**src/rtl/bcd_converter_arbiter.sv**
```systemverilog
// bcd_converter_arbiter: round-robin arbiter sharing one binary-to-BCD converter between two requesters
// Ports:
//   clk_i, reset_i                  clock, synchronous active-high reset
//   reqN_start_i, reqN_binary_i     per-requester request pulse and 32-bit operand
//   reqN_busy_o, reqN_done_o        request pending/in service, one-cycle completion pulse
//   reqN_BCD_o                      last 40-bit BCD result for that requester
//   req_error_o                     sticky per-requester timeout flags
//   conv_start_o, conv_binary_o     start and operand towards the converter
//   conv_ready_i, conv_done_i       converter idle and one-cycle done pulse
//   conv_BCD_i                      converter result, valid with conv_done_i
module bcd_converter_arbiter #(
    parameter int TIMEOUT = 64
) (
    input  logic        clk_i,
    input  logic        reset_i,
    input  logic        req0_start_i,
    input  logic        req1_start_i,
    input  logic [31:0] req0_binary_i,
    input  logic [31:0] req1_binary_i,
    output logic        req0_busy_o,
    output logic        req1_busy_o,
    output logic        req0_done_o,
    output logic        req1_done_o,
    output logic [39:0] req0_BCD_o,
    output logic [39:0] req1_BCD_o,
    output logic [1:0]  req_error_o,
    output logic        conv_start_o,
    output logic [31:0] conv_binary_o,
    input  logic        conv_ready_i,
    input  logic        conv_done_i,
    input  logic [39:0] conv_BCD_i
);
    localparam int CW = $clog2(TIMEOUT + 1);

    typedef enum logic [1:0] {IDLE, ISSUE, WAIT, COMPLETE} state_t;

    state_t        state, next;
    logic [1:0]    pending, accept, done, fault;
    logic [31:0]   op0, op1;
    logic [39:0]   bcd0, bcd1;
    logic [1:0]    err;
    logic          grant, ptr, sel, expire;
    logic [CW-1:0] cnt;

    // A start is taken only when its requester has nothing outstanding
    assign accept = {req1_start_i, req0_start_i} & ~pending;
    // Both pending: ptr holds the requester that was not granted last
    assign sel    = (pending == 2'b11) ? ptr : pending[1];
    assign expire = cnt == CW'(TIMEOUT - 1);

    always_comb begin
        next          = state;
        done          = '0;
        fault         = '0;
        conv_start_o  = 1'b0;
        conv_binary_o = '0;
        unique case (state)
            IDLE:     next = |pending ? ISSUE : IDLE;
            ISSUE: begin
                conv_start_o  = 1'b1;
                conv_binary_o = grant ? op1 : op0;
                next          = conv_ready_i ? WAIT : ISSUE;
            end
            WAIT: begin
                next  = (conv_done_i || expire) ? COMPLETE : WAIT;
                fault = (!conv_done_i && expire) ? (grant ? 2'b10 : 2'b01) : 2'b00;
            end
            default: begin
                done = grant ? 2'b10 : 2'b01;
                next = IDLE;
            end
        endcase
    end

    always_ff @(posedge clk_i) begin
        if (reset_i) begin
            state   <= IDLE;
            pending <= '0;
            ptr     <= 1'b0;
            grant   <= 1'b0;
            cnt     <= '0;
            op0     <= '0;
            op1     <= '0;
            bcd0    <= '0;
            bcd1    <= '0;
            err     <= '0;
        end else begin
            state   <= next;
            pending <= (pending & ~done) | accept;
            err     <= (err & ~accept) | fault;
            cnt     <= (state == WAIT) ? cnt + 1'b1 : '0;
            if (state == IDLE && |pending) begin
                grant <= sel;
                ptr   <= ~sel;
            end
            if (accept[0]) op0 <= req0_binary_i;
            if (accept[1]) op1 <= req1_binary_i;
            if (state == WAIT && conv_done_i && !grant) bcd0 <= conv_BCD_i;
            if (state == WAIT && conv_done_i && grant) bcd1 <= conv_BCD_i;
        end
    end

    assign {req1_busy_o, req0_busy_o} = pending;
    assign {req1_done_o, req0_done_o} = done;
    assign req0_BCD_o  = bcd0;
    assign req1_BCD_o  = bcd1;
    assign req_error_o = err;
endmodule

```
**config.mk**
```make
export PLATFORM = asap7
export DESIGN_NAME = bcd_converter_arbiter
export DESIGN_NICKNAME = d
export VERILOG_FILES = /design/src/rtl/bcd_converter_arbiter.sv
export SDC_FILE = /design/constraint.sdc
export NUM_CORES = 1
export LEC_CHECK = 0
export ABC_AREA = 1
export BUFFER_PORTS_ARGS = -buffer_cell BUFx2_ASAP7_75t_R
export CAP_MARGIN = 20
export CORE_ASPECT_RATIO = 1.75
export CORE_MARGIN = 0.5
export CORE_UTILIZATION = 38
export CORNER = WC
export DETAILED_ROUTE_END_ITERATION = 8
export PLACE_DENSITY = 0.61
export SETUP_SLACK_MARGIN = 20.0
export SKIP_CTS_REPAIR_TIMING = 1
export SLEW_MARGIN = 10
export SYNTH_ARGS = -nofsm -noshare
export SYNTH_HDL_FRONTEND = slang
export SYNTH_SLANG_ARGS = --single-unit
```
**constraint.sdc**
```tcl
# times in ps, capacitances in fF
create_clock -name clk_i -period 460 [get_ports clk_i]
set_input_delay 69 -clock clk_i [delete_from_list [all_inputs] [get_ports clk_i]]
set_output_delay 69 -clock clk_i [all_outputs]
set_load 1 [all_outputs]
```
Word-level counts from Yosys, hierarchy flattened
Cells that the tools add are included.
{"block": "word_totals", "wordCells": 49, "register_bits": 159, "inputBits": 110, "output_inout_bits": 119}
{"block": "op_classes", "reduce_logical": 12, "n_eq_ne": 4, "n_addsub": 1, "n_mux": 12, "bitwise_logic": 10}
{"operator": "2-to-1 mux 32 bit", "n": 2}
{"operator": "2-to-1 mux 2 bit", "n": 5}
{"operator": "adder 7 x 1 -> 7 bit, second input constant", "n": 1}
{"operator": "== test 7 x 6 -> 1 bit, second input constant", "n": 1}
{"operator": "AND 2 bit", "n": 3}
{"operator": "NOT 2 bit", "n": 3}
{"operator": "one-hot mux 2 bit (3 select lines)", "n": 1}
{"operator": "logical AND 1 bit", "n": 5}
{"operator": "== test 2 bit, second input constant", "n": 2}
{"operator": "2-to-1 mux 1 bit", "n": 4}
{"operator": "OR 2 bit", "n": 2}
{"operator": "OR reduction 2 bit", "n": 2}
{"operator": "OR reduction 3 bit", "n": 1}
{"operator": "== test 2 x 1 -> 1 bit, second input constant", "n": 1}
{"operator": "zero test 1 bit", "n": 2}
{"operator": "zero test 2 bit", "n": 1}
{"operator": "NOT 1 bit", "n": 2}
{"operator": "logical OR 1 bit", "n": 1}

Logic depth before layout (Yosys ltp)
Gate-level depths: netlist (run 1).
{"block": "logic_depth", "depth_word": 6, "mapped_depth": 8, "mapped_depth_nobuf": 7}

Least setup slack after synthesis (run 1)
OpenSTA, ideal clock, no wires.
{"block": "synth_path", "path_type": "register to register", "start": "register state[0]", "end": "register bcd0[30], in the netlist req0_BCD_o[30]", "t_arrival_ps": 340.4, "path_buffers": 1, "setup_ps": 29.6, "path_stages_with_launch": 9, "synth_period_minus_slack_ps": 370.0, "slack_ps": 90.0, "required_time_ps": 430.4, "path_cell_list": "DFFHQNx1 INVx4 NOR2x2 NAND2x2 INVx3 NAND2x2 BUFx6f OAI21x1 NOR2x2"}
{"block": "synth_via", "elab_chain_len": 3}
{"item": "from (decl)", "line_no": "37", "source": "state_t state, next;"}
{"item": "from (signal assigned)", "line_no": "88", "source": "state <= next;"}
{"item": "== test 2 bit", "line_no": "98", "source": "if (state == WAIT && conv_done_i && !grant) bcd0 <= conv_BCD_i;"}
{"item": "logical AND 1 bit (2 in series)", "line_no": "98"}
{"item": "to (signal assigned)", "line_no": "98"}
{"item": "to (decl)", "line_no": "40", "source": "logic [39:0] bcd0, bcd1;"}
Every way passes these cells.
A chain may end at the register's enable or synchronous reset.

Worst setup path after layout (run 1)
{"block": "layout_path", "start": "register state[1]", "end": "output port conv_binary_o[26]"}
{"block": "layout_via", "elab_chain_len": 2}
{"item": "== test 2 x 1 -> 1 bit", "line_no": "57", "source": "unique case (state)"}
{"item": "2-to-1 mux 32 bit", "line_no": "57"}
{"item": "to (decl)", "line_no": "28", "source": "output logic [31:0] conv_binary_o,"}
Every way passes these cells.

==> results of run 1 <==
-- synth_stat cells, types with 2 or more instances --
library cell,number
AND2x2,46
BUFx6f,23
NOR2x2,81
OR3x1,2
INVx1,96
AOI21x1,40
AND3x1,5
NOR2x1,12
BUFx2,86
BUFx4f,3
OA21x2,3
OA211x2,64
NAND3x1,2
AO21x1,36
NAND2x2,3
OAI21x1,81
AND2x4,40
NAND2x1,75
DFFHQNx1,159
INVx2,2
BUFx3,9
-- state kept, by name, summed over array words and instances (netlist names) --
register / count
grant: 1
state: 2
op0: 32
cnt: 7
op1: 32
req1_BCD_o: 40
req0_BCD_o: 40
req_error_o: 2
ptr: 1
pending: 2
-- cells by family after synthesis --
group | Yosys count | share of synthesized area (%)
and+or+nand+nor | 267 | 26.1
AOI/OAI and AO/OA | 225 | 21.4
buffers and inverters | 221 | 13.0
DFF | 159 | 39.4
-- metrics by stage --
step	cells	setup slack (ps)
6_report	1314	-39.0
5_1_grt	1314	-61.0
4_1_cts	1205	-83.7
2_1_floorplan	872	90.0
3_3_place_gp	1174	40.6
3_5_place_dp	1174	34.2
-- critical path, delay by kind of cell, from the launching register on --
kind / cells / cell delay [ps]
flip-flops: 1 / 100
buffers and inverters: 4 / 116
AO/OA/AOI/OAI: 2 / 64
AND/OR/NAND/NOR: 1 / 26
-- how the worst max path moves through the flow --
stage | end | slack, ps
finish | conv_binary_o[26] | -39
global route | conv_binary_o[1] | -61
CTS | conv_binary_o[23] | -84
detailed placement | req0_BCD_o[21] | 34
global placement | req0_BCD_o[36] | 41
floorplan | req0_BCD_o[30] | 90
-- where the power goes --
part | switching (W) | leakage [nW] | internal, W | total (W)
Combinational | 0.0000822 | 1490 | 0.0000887 | 0.000172
Clock | 0.000145 | 163 | 0.000261 | 0.000406
Sequential | 0.0000135 | 424 | 0.000349 | 0.000363
Total | 0.000240 | 2080 | 0.000699 | 0.000941
-- final cells by class --
cell class,count,area (µm²),share of cell area (%)
Clock inverter,7,1.14,0.766
Timing Repair Buffer,360,28.5,19.2
Sequential cell,159,46.4,31.2
Multi-Input combinational cell,492,56.0,37.7
Inverter,100,4.53,3.05
Clock buffer,24,6.94,4.67
Tap cell,172,5.02,3.38
-- routing by layer --
layer	track usage (%)	up-vias	share of wire (%)
M1	-	3220	-
M2	18.3	4153	41
M3	15.8	388	49
M4	3.41	87	7.7
M5	2.74	0	2.8
M6	0	0	0
M7	0	-	0
-- cell usage in the layout, fill, tap and decap left out, types with 2 or more instances in the layout --
master	instances
BUFx2	307
DFFHQNx1	157
INVx1	94
NOR2x2	81
OAI21x1	81
NAND2x1	75
OA211x2	64
AND2x2	45
AND2x4	41
AOI21x1	40
AO21x1	36
BUFx3	36
BUFx16f	17
NOR2x1	12
BUFx6f	10
AND3x1	5
BUFx8	4
BUFx10	4
INVx2	3
NAND2x2	3
INVx3	3
OA21x2	3
BUFx5	3
INVx4	2
NAND3x1	2
OR3x1	2
INVx5	2
BUFx24	2
==> metrics.md, run 1 <==
| Metric | Value |
|---|---|
| Outcome | `finished, violations left` |
| Failing checks | `setup timing` |
| Setup Total Neg Slack | `-1087 ps` |
| Core area | `307 µm²` |
| Htree depth | `4` |
| M4 wire length | `183 µm` |
| Routed WL | `2.36 mm` |
| Clock skew | `11.2 ps` |
| Critical path arrival | `430 ps` |
| WHS | `5.28 ps` |
| Worst Path Max Fanout | `17` |
| Min-delay worst type | `primary input to flop` |
| Top_reg_cell synth | `DFFHQNx1` |
| Total GRT Usage | `8.21%` |
| Dpl hpwl | `1.66 mm` |
| Worst path slowest cell | `DFFHQNx1` |
| R2R Setup Slk | `37 ps` |
| Min-delay src | `req1_binary_i[0]` |
| Power Total | `0.000941 W` |
| F_max | `2.00 GHz` |
| Number of cell rows | `86` |
| Relative slew slack | `50.2%` |
| Die width | `14.3 µm` |
| CTS tree | `built` |
| GR Overflow Total | `0` |
| Hold path cells | `2` |
| Placed cell area | `131 µm²` |
| Crit path kind | `flop to primary output` |
| Critical path endpoint category | `primary output` |
| Max Cap Viol | `0` |
| Routability cong. | `0.556` |
| Clk Latency, worst-skew pair | `117 ps` |
| Register area share after synthesis | `39.4%` |
| Layout cell share with drive strength beyond 1 | `55.8%` |
| Power Density | `6330 mW/mm²` |
| Crit path from | `state[1]` |
| WL/cell | `1.80 µm` |
| M3 Routed Length | `1.15 mm` |
| Post-Syn Area | `118 µm²` |
| Leakage | `2080 nW` |
| Diode count | `0` |
| Port Buf Inserts | `228` |
| Die Area | `347 µm²` |
| Post-layout util | `48.4%` |
| Chip height | `24.3 µm` |
| Final worst path period need | `499 ps` |
| Clock Tree Root | `BUFx8` |
| First-pass GRT wire length | `3.64 mm` |
| Post-Syn Area per Cell | `0.135 µm²` |
| Vias in the first global route | `7108` |
| Cell area after layout | `149 µm²` |
| Hold EP | `op1[0]` |
| Leading area contributor after synthesis | `DFFHQNx1` |
| FF-to-FF path depth | `8` |
| Slowest Stage Delay on Critical Path | `100 ps` |
| Top cells by area, synth | `DFFHQNx1 (39%), NOR2x2 (10%), OAI21x1 (8.0%)` |
| WL M2 | `965 µm` |
| Initial drt markers | `137` |
| Max VDD drop | `2.57 mV` |
| CTS max path bufs | `2` |
| Synthesized instance count | `872` |
| Slew @ Worst Pin | `159 ps` |
| DRC viols | `0` |
| DR pass1 iterations | `4` |
| Vias | `7848` |
| Asr flop ratio synth | `0%` |
| RSZ-0062 raised after global routing | `true` |
| Initial Utilization | `38.3%` |
| Worst Setup Slack, final | `-39.0 ps` |
| Final setup fails | `32` |
| Endpoints failing hold | `0` |
| CP required | `391 ps` |
| Reg2reg end | `req1_BCD_o[9]` |
| # fillers | `1501` |
| Crit path top cell by count | `INVx2` |
| Worst r2r src | `state[1]` |
| Syn nets | `982` |
| CP Cell Sequence | `INVx2, NOR2x1, INVx2, BUFx12f, AO21x1, AOI21x1, BUFx3` |
| Fin crit share | `108%` |
| Reg clk slew, reported paths | `19 ps` |
| Syn. warnings | `1` |
| Share of the synthesized area in the top cell type | `39.4%` |
| Post-synth cell types | `25` |
| Pins Over Slew Limit | `0` |
| Ports | `229` |
| Nets | `1240` |
| Largest net degree at the start of global routing | `53` |
| Worst setup SP type | `flop` |
| DR vias/cell | `5.97` |
| Total clock buffers created by CTS | `17` |
| Clock Sinks | `159` |
| FF+latch count, synth | `159` |
| Syn-to-layout area delta | `26.4%` |
| Antenna-violating nets left | `0` |
Note: power is estimated with default switching activity, not from simulation.
==> inputs of run 2 (changes only) <==
Settings changed: CORE_MARGIN 0.5 to 1.2, CTS_BUF_LIST from default to BUFx2_ASAP7_75t_R.
==> metrics.md, run 2 (synthesis gave the netlist of run 1 again) <==
| Metric | Value |
|---|---|
| Outcome | `finished, violations left` |
| Failing checks | `hold timing, setup timing` |
| Min-delay worst type | `primary input to flop` |
| Seq pwr share | `49.9% (+11 points)` |
| GR M3 Demand/Resource | `13.5% (-2.3 points)` |
| Min-delay src | `req1_binary_i[4]` |
| Max VDD drop | `1.90 mV (-26%)` |
| DRC viols | `0 (unchanged)` |
| Clock share of power | `24.1% (-19 points)` |
| Clock Sinks | `159 (unchanged)` |
| Number of cell rows | `85 (-1.2%)` |
| Port Buf Inserts | `228 (unchanged)` |
| Initial Utilization | `38.7% (+0.45 points)` |
| Diode count | `0 (unchanged)` |
| Layout cell share with drive strength beyond 1 | `60.8% (+5.1 points)` |
| Reg clk slew, reported paths | `73 ps (+54 ps)` |
| Power Internal | `0.000490 W (-30%)` |
| Worst Path Max Fanout | `8 (-9)` |
| Worst slack, placed | `36.1 ps (+1.96 ps)` |
| Htree depth | `4 (unchanged)` |
| Fin crit share | `114% (+6.0 points)` |
| Commonest non-fill, non-tap cell in the layout | `BUFx2` |
| Ports | `229 (unchanged)` |
| Setup Total Neg Slack | `-2067 ps (-980 ps)` |
| WHS | `-28.9 ps (-34.2 ps)` |
| Initial drt markers | `122 (-11%)` |
| Vias in the first global route | `7053 (-0.77%)` |
| Leakage | `2070 nW (-0.53%)` |
| GR Overflow Total | `0 (unchanged)` |
| FF-to-FF path depth | `8 (unchanged)` |
| Power Total | `0.000721 W (-23%)` |
| Worst Setup Slack, final | `-66.5 ps (-27.5 ps)` |
| Critical path arrival | `458 ps (+27 ps)` |
| Largest net degree at the start of global routing | `58 (+9.4%)` |
| Critical path endpoint category | `primary output` |
| Cell area after layout | `153 µm² (+3.2%)` |
| Antenna-violating nets left | `0 (unchanged)` |
| Routability cong. | `0.522 (-6.0%)` |
| First-pass GRT wire length | `3.78 mm (+3.8%)` |
| Slew @ Worst Pin | `138 ps (-21.2 ps)` |
| Vias | `8253 (+5.2%)` |
| Dpl hpwl | `1.80 mm (+8.7%)` |
| F_max | `1.90 GHz (-5.2%)` |
| Die Area | `403 µm² (+16%)` |
| Final setup fails | `34 (+6.3%)` |
| Relative slew slack | `56.9% (+6.6 points)` |
| Worst setup SP type | `flop` |
| CTS tree | `built` |
| GRT M2 Usage | `16.4% (-1.9 points)` |
| Total clock buffers created by CTS | `17 (unchanged)` |
| Sw Ratio | `31.7% (+6.1 points)` |
| GR Util M4 | `3.87% (+0.46 points)` |
| Routed WL | `2.60 mm (+10%)` |
| Power Density | `4700 mW/mm² (-26%)` |
| CP required | `391 ps (about the same)` |
| Most frequent cells in the layout | `BUFx2 (493), DFFHQNx1 (158), INVx1 (94)` |
| Core area | `304 µm² (-1.2%)` |
| Placed cell area | `131 µm² (-0.13%)` |
| DR pass1 iterations | `3 (-1)` |
| Pins Over Slew Limit | `0 (unchanged)` |
| Crit path kind | `flop to primary output` |
| WL/cell | `1.79 µm (-0.70%)` |
| R2R Setup Slk | `29 ps (-8 ps)` |
| Syn-to-layout area delta | `30.4%` |
| Die width | `15.7 µm (+9.8%)` |
| Clock Tree Root | `BUFx2` |
| GRT busiest layer | `M2` |
| Hold path cells | `2 (unchanged)` |
| Hold EP | `op1[4]` |
| Crit path from | `state[0]` |
| Reg2reg end | `req1_BCD_o[2]` |
| Clock skew | `12.8 ps (+1.59 ps)` |
| Final worst path period need | `527 ps (+27.5 ps)` |
| Clk Latency, worst-skew pair | `137 ps (+19 ps)` |
| DR vias/cell | `5.66 (-5.2%)` |
| Total GRT Usage | `7.36% (-0.85 points)` |
| Max Cap Viol | `0 (unchanged)` |
| Sw Pwr | `0.000228 W (-4.9%)` |
| Chip height | `25.7 µm (+5.8%)` |
| Gate power share | `26.0% (+7.7 points)` |
| CTS max path bufs | `2 (unchanged)` |
| Endpoints failing hold | `18 (+18)` |
| RSZ-0062 raised after global routing | `true` |
| Worst r2r src | `state[1]` |
| Nets | `1384 (+12%)` |
## run 2: stage by stage
stage / std cells / utilization (%) / hold WS [ps]
global placement: 1172 / 43.1 / 101
detailed placement: 1172 / 43.1 / 102
CTS: 1204 / 44.1 / -55.5
finish: 1457 / 50.5 / -28.9
global route: 1457 / 50.5 / -51.5
floorplan: 872 / - / 81.7
## run 2: how the worst max path moves through the flow
stage	to	cells after the start
after floorplan	req0_BCD_o[30]	8
after global placement	req0_BCD_o[9]	8
after detailed placement	req0_BCD_o[10]	8
after CTS	conv_binary_o[26]	7
after global routing	conv_binary_o[20]	7
final	conv_binary_o[26]	6
## run 2: layout make-up
| class | instances | area (µm²) |
|---|---|---|
| sequential | 159 | 46.4 |
| inverter | 100 | 4.59 |
| timing repair buffer | 504 | 38.2 |
| clock buffer | 17 | 1.24 |
| clock inverter | 15 | 1.84 |
| multi-input combinational | 492 | 56.1 |
| fill | 1499 | 150 |
| tap | 170 | 4.96 |
## run 2: power groups by stage
stage	sequential (W)	clock, W	combinational, W
3_3_place_gp	0.000372	0	0.000152
4_1_cts	0.000359	0.000181	0.000153
2_1_floorplan	0.000371	0	0.000128
5_1_grt	0.000361	0.000190	0.000198
6_report	0.000359	0.000174	0.000188
3_5_place_dp	0.000372	0	0.000152
## run 2: critical path, cell delays in order (launching register included)
cell	delay, ps
DFFHQNx1	127
NOR2x2	34
INVx4	27
BUFx6f	37
AO21x1	40
AOI21x1	19
BUFx2	32
## run 2: per-layer routing
layer	routed length, µm	share of wire, %	up-vias
M7	0	0	-
M5	78	3.0	0
M1	-	-	3509
M4	280	11	74
M3	1220	47	406
M2	1030	39	4264
M6	0	0	0
==> inputs of run 3 (changes only) <==
Settings changed: SETUP_SLACK_MARGIN 20.0 to 40.0.
==> metrics.md, run 3 (synthesis gave the netlist of run 1 again) <==
| Metric | Value |
|---|---|
| Port Buf Inserts | `228 (unchanged)` |
| Total GRT Usage | `7.36% (unchanged)` |
| Worst Setup Slack, final | `-67.4 ps (-0.841 ps)` |
| Max VDD drop | `1.90 mV (+0.21%)` |
| CTS max path bufs | `2 (unchanged)` |
| Worst Path Max Fanout | `8 (unchanged)` |
| Routability cong. | `0.522 (unchanged)` |
| Power Total | `0.000722 W (+0.22%)` |
| Dpl hpwl | `1.80 mm (unchanged)` |
| DRC viols | `0 (unchanged)` |
| WL M2 | `1.03 mm (+0.59%)` |
| Critical path endpoint category | `primary output` |
| Clock Sinks | `159 (unchanged)` |
| Die Area | `403 µm² (unchanged)` |
| Min-delay src | `req1_binary_i[4]` |
| M4 wire length | `280 µm (unchanged)` |
| Initial Utilization | `38.7% (unchanged)` |
| Sw Ratio | `31.7% (about the same)` |
| Power Density | `4670 mW/mm² (-0.76%)` |
| GR Overflow Total | `0 (unchanged)` |
| Layout cell share with drive strength beyond 1 | `60.9% (about the same)` |
| Syn-to-layout area delta | `31.7%` |
| Relative slew slack | `56.2% (-0.61 points)` |
| RSZ-0062 raised after global routing | `true` |
| Largest net degree at the start of global routing | `58 (unchanged)` |
| Reg2reg end | `req1_BCD_o[30]` |
| Failing checks | `hold timing, setup timing` |
| Initial drt markers | `105 (-14%)` |
| Post-layout util | `51.0% (+0.50 points)` |
| Final worst path period need | `527 ps (+0.841 ps)` |
| FF-to-FF path depth | `8 (unchanged)` |
| M3 Routed Length | `1.23 mm (+1.1%)` |
| Vias in the first global route | `7053 (unchanged)` |
| Hold path cells | `2 (unchanged)` |
| Seq pwr share | `49.7% (-0.2 points)` |
| Htree depth | `4 (unchanged)` |
| Clock Tree Root | `BUFx2` |
| Fin crit share | `115% (+0.18 points)` |
| Final setup fails | `34 (unchanged)` |
| Routed WL | `2.62 mm (+0.81%)` |
| DR pass1 iterations | `3 (unchanged)` |
| Clock share of power | `24.0% (about the same)` |
| Outcome | `finished, violations left` |
| Vias | `8323 (+0.85%)` |
| Max Cap Viol | `0 (unchanged)` |
| DR vias/cell | `5.71 (+0.78%)` |
| R2R Setup Slk | `43 ps (+13 ps)` |
| Antenna-violating nets left | `0 (unchanged)` |
| Chip height | `25.7 µm (unchanged)` |
| Leakage | `2120 nW (+2.6%)` |
| Core area | `304 µm² (unchanged)` |
| Hold EP | `op1[4]` |
| Number of cell rows | `85 (unchanged)` |
| Clk Latency, worst-skew pair | `137 ps (about the same)` |
| Pins Over Slew Limit | `0 (unchanged)` |
| WL/cell | `1.80 µm (+0.74%)` |
| Crit path kind | `flop to primary output` |
| First-pass GRT wire length | `3.78 mm (unchanged)` |
| Min-delay worst type | `primary input to flop` |
| Slew @ Worst Pin | `140 ps (+1.94 ps)` |
| Power Internal | `0.000492 W (+0.25%)` |
| Commonest non-fill, non-tap cell in the layout | `BUFx2` |
| CP required | `391 ps (about the same)` |
| Ports | `229 (unchanged)` |
| F_max | `1.90 GHz (-0.16%)` |
| Diode count | `0 (unchanged)` |
| Sw Pwr | `0.000229 W (+0.16%)` |
| # fillers | `1494 (-0.33%)` |
| Gate power share | `26.2% (+0.2 points)` |
| Crit path from | `state[0]` |
| Die width | `15.7 µm (unchanged)` |
| Reg clk slew, reported paths | `72 ps (about the same)` |
| Worst setup SP type | `flop` |
| Worst r2r src | `state[1]` |
| Most frequent cells in the layout | `BUFx2 (493), DFFHQNx1 (158), INVx1 (94)` |
| Clock skew | `12.6 ps (-0.133 ps)` |
| CTS tree | `built` |
| Total clock buffers created by CTS | `17 (unchanged)` |
| Critical path arrival | `458 ps (about the same)` |
| Nets | `1385 (+0.072%)` |
| WHS | `-29.3 ps (-0.356 ps)` |
| Endpoints failing hold | `18 (unchanged)` |
## run 3: layer usage
| metal | track usage, % | up-vias | part of all wire [%] |
|---|---|---|---|
| M1 | - | 3511 | - |
| M2 | 16.4 | 4322 | 39 |
| M3 | 13.5 | 413 | 47 |
| M4 | 3.87 | 77 | 11 |
| M5 | 2.50 | 0 | 3.0 |
| M6 | 0 | 0 | 0 |
| M7 | 0 | - | 0 |
## run 3: power groups by stage
stage                     Combinational (W)  Sequential (W)  Clock, W
after floorplan                    0.000128        0.000371         0
after global placement             0.000152        0.000372         0
after detailed placement           0.000152        0.000372         0
after CTS                          0.000153        0.000359  0.000181
after global routing               0.000200        0.000361  0.000190
final                              0.000190        0.000359  0.000174
## run 3: worst max-delay path: stages, from the launching register on
cell,delay (ps)
DFFHQNx1,127
NOR2x2,34
INVx4,27
BUFx6f,37
AO21x1,38
AOI21x1,21
BUFx2,33
## run 3: layout make-up
type,count,area (µm²),area share [%]
multi-input combinational,492,57.1,36.9
timing repair buffer,505,38.7,25.0
inverter,100,4.59,2.97
clock buffer,17,1.24,0.800
sequential,159,46.4,30.0
tap,170,4.96,3.20
clock inverter,15,1.84,1.19
## run 3: how the worst max path moves through the flow
stage	to	slack, ps	cells past startpoint
detailed placement	req0_BCD_o[10]	36	8
CTS	conv_binary_o[26]	-131	7
global route	conv_binary_o[20]	-102	7
global placement	req0_BCD_o[9]	42	8
finish	conv_binary_o[7]	-67	6
floorplan	req0_BCD_o[30]	90	8
## run 3: metrics by stage
step | std cells | TNS (ps) | hold slack [ps] | worst slack (ps) | instance area, µm²
floorplan | 872 | 0 | 81.7 | 90.0 | 118
global placement | 1172 | 0 | 101 | 42.5 | 131
detailed placement | 1172 | 0 | 102 | 36.1 | 131
CTS | 1204 | -4075 | -55.5 | -131 | 134
global route | 1458 | -3244 | -51.5 | -102 | 155
finish | 1458 | -2067 | -29.3 | -67.4 | 155
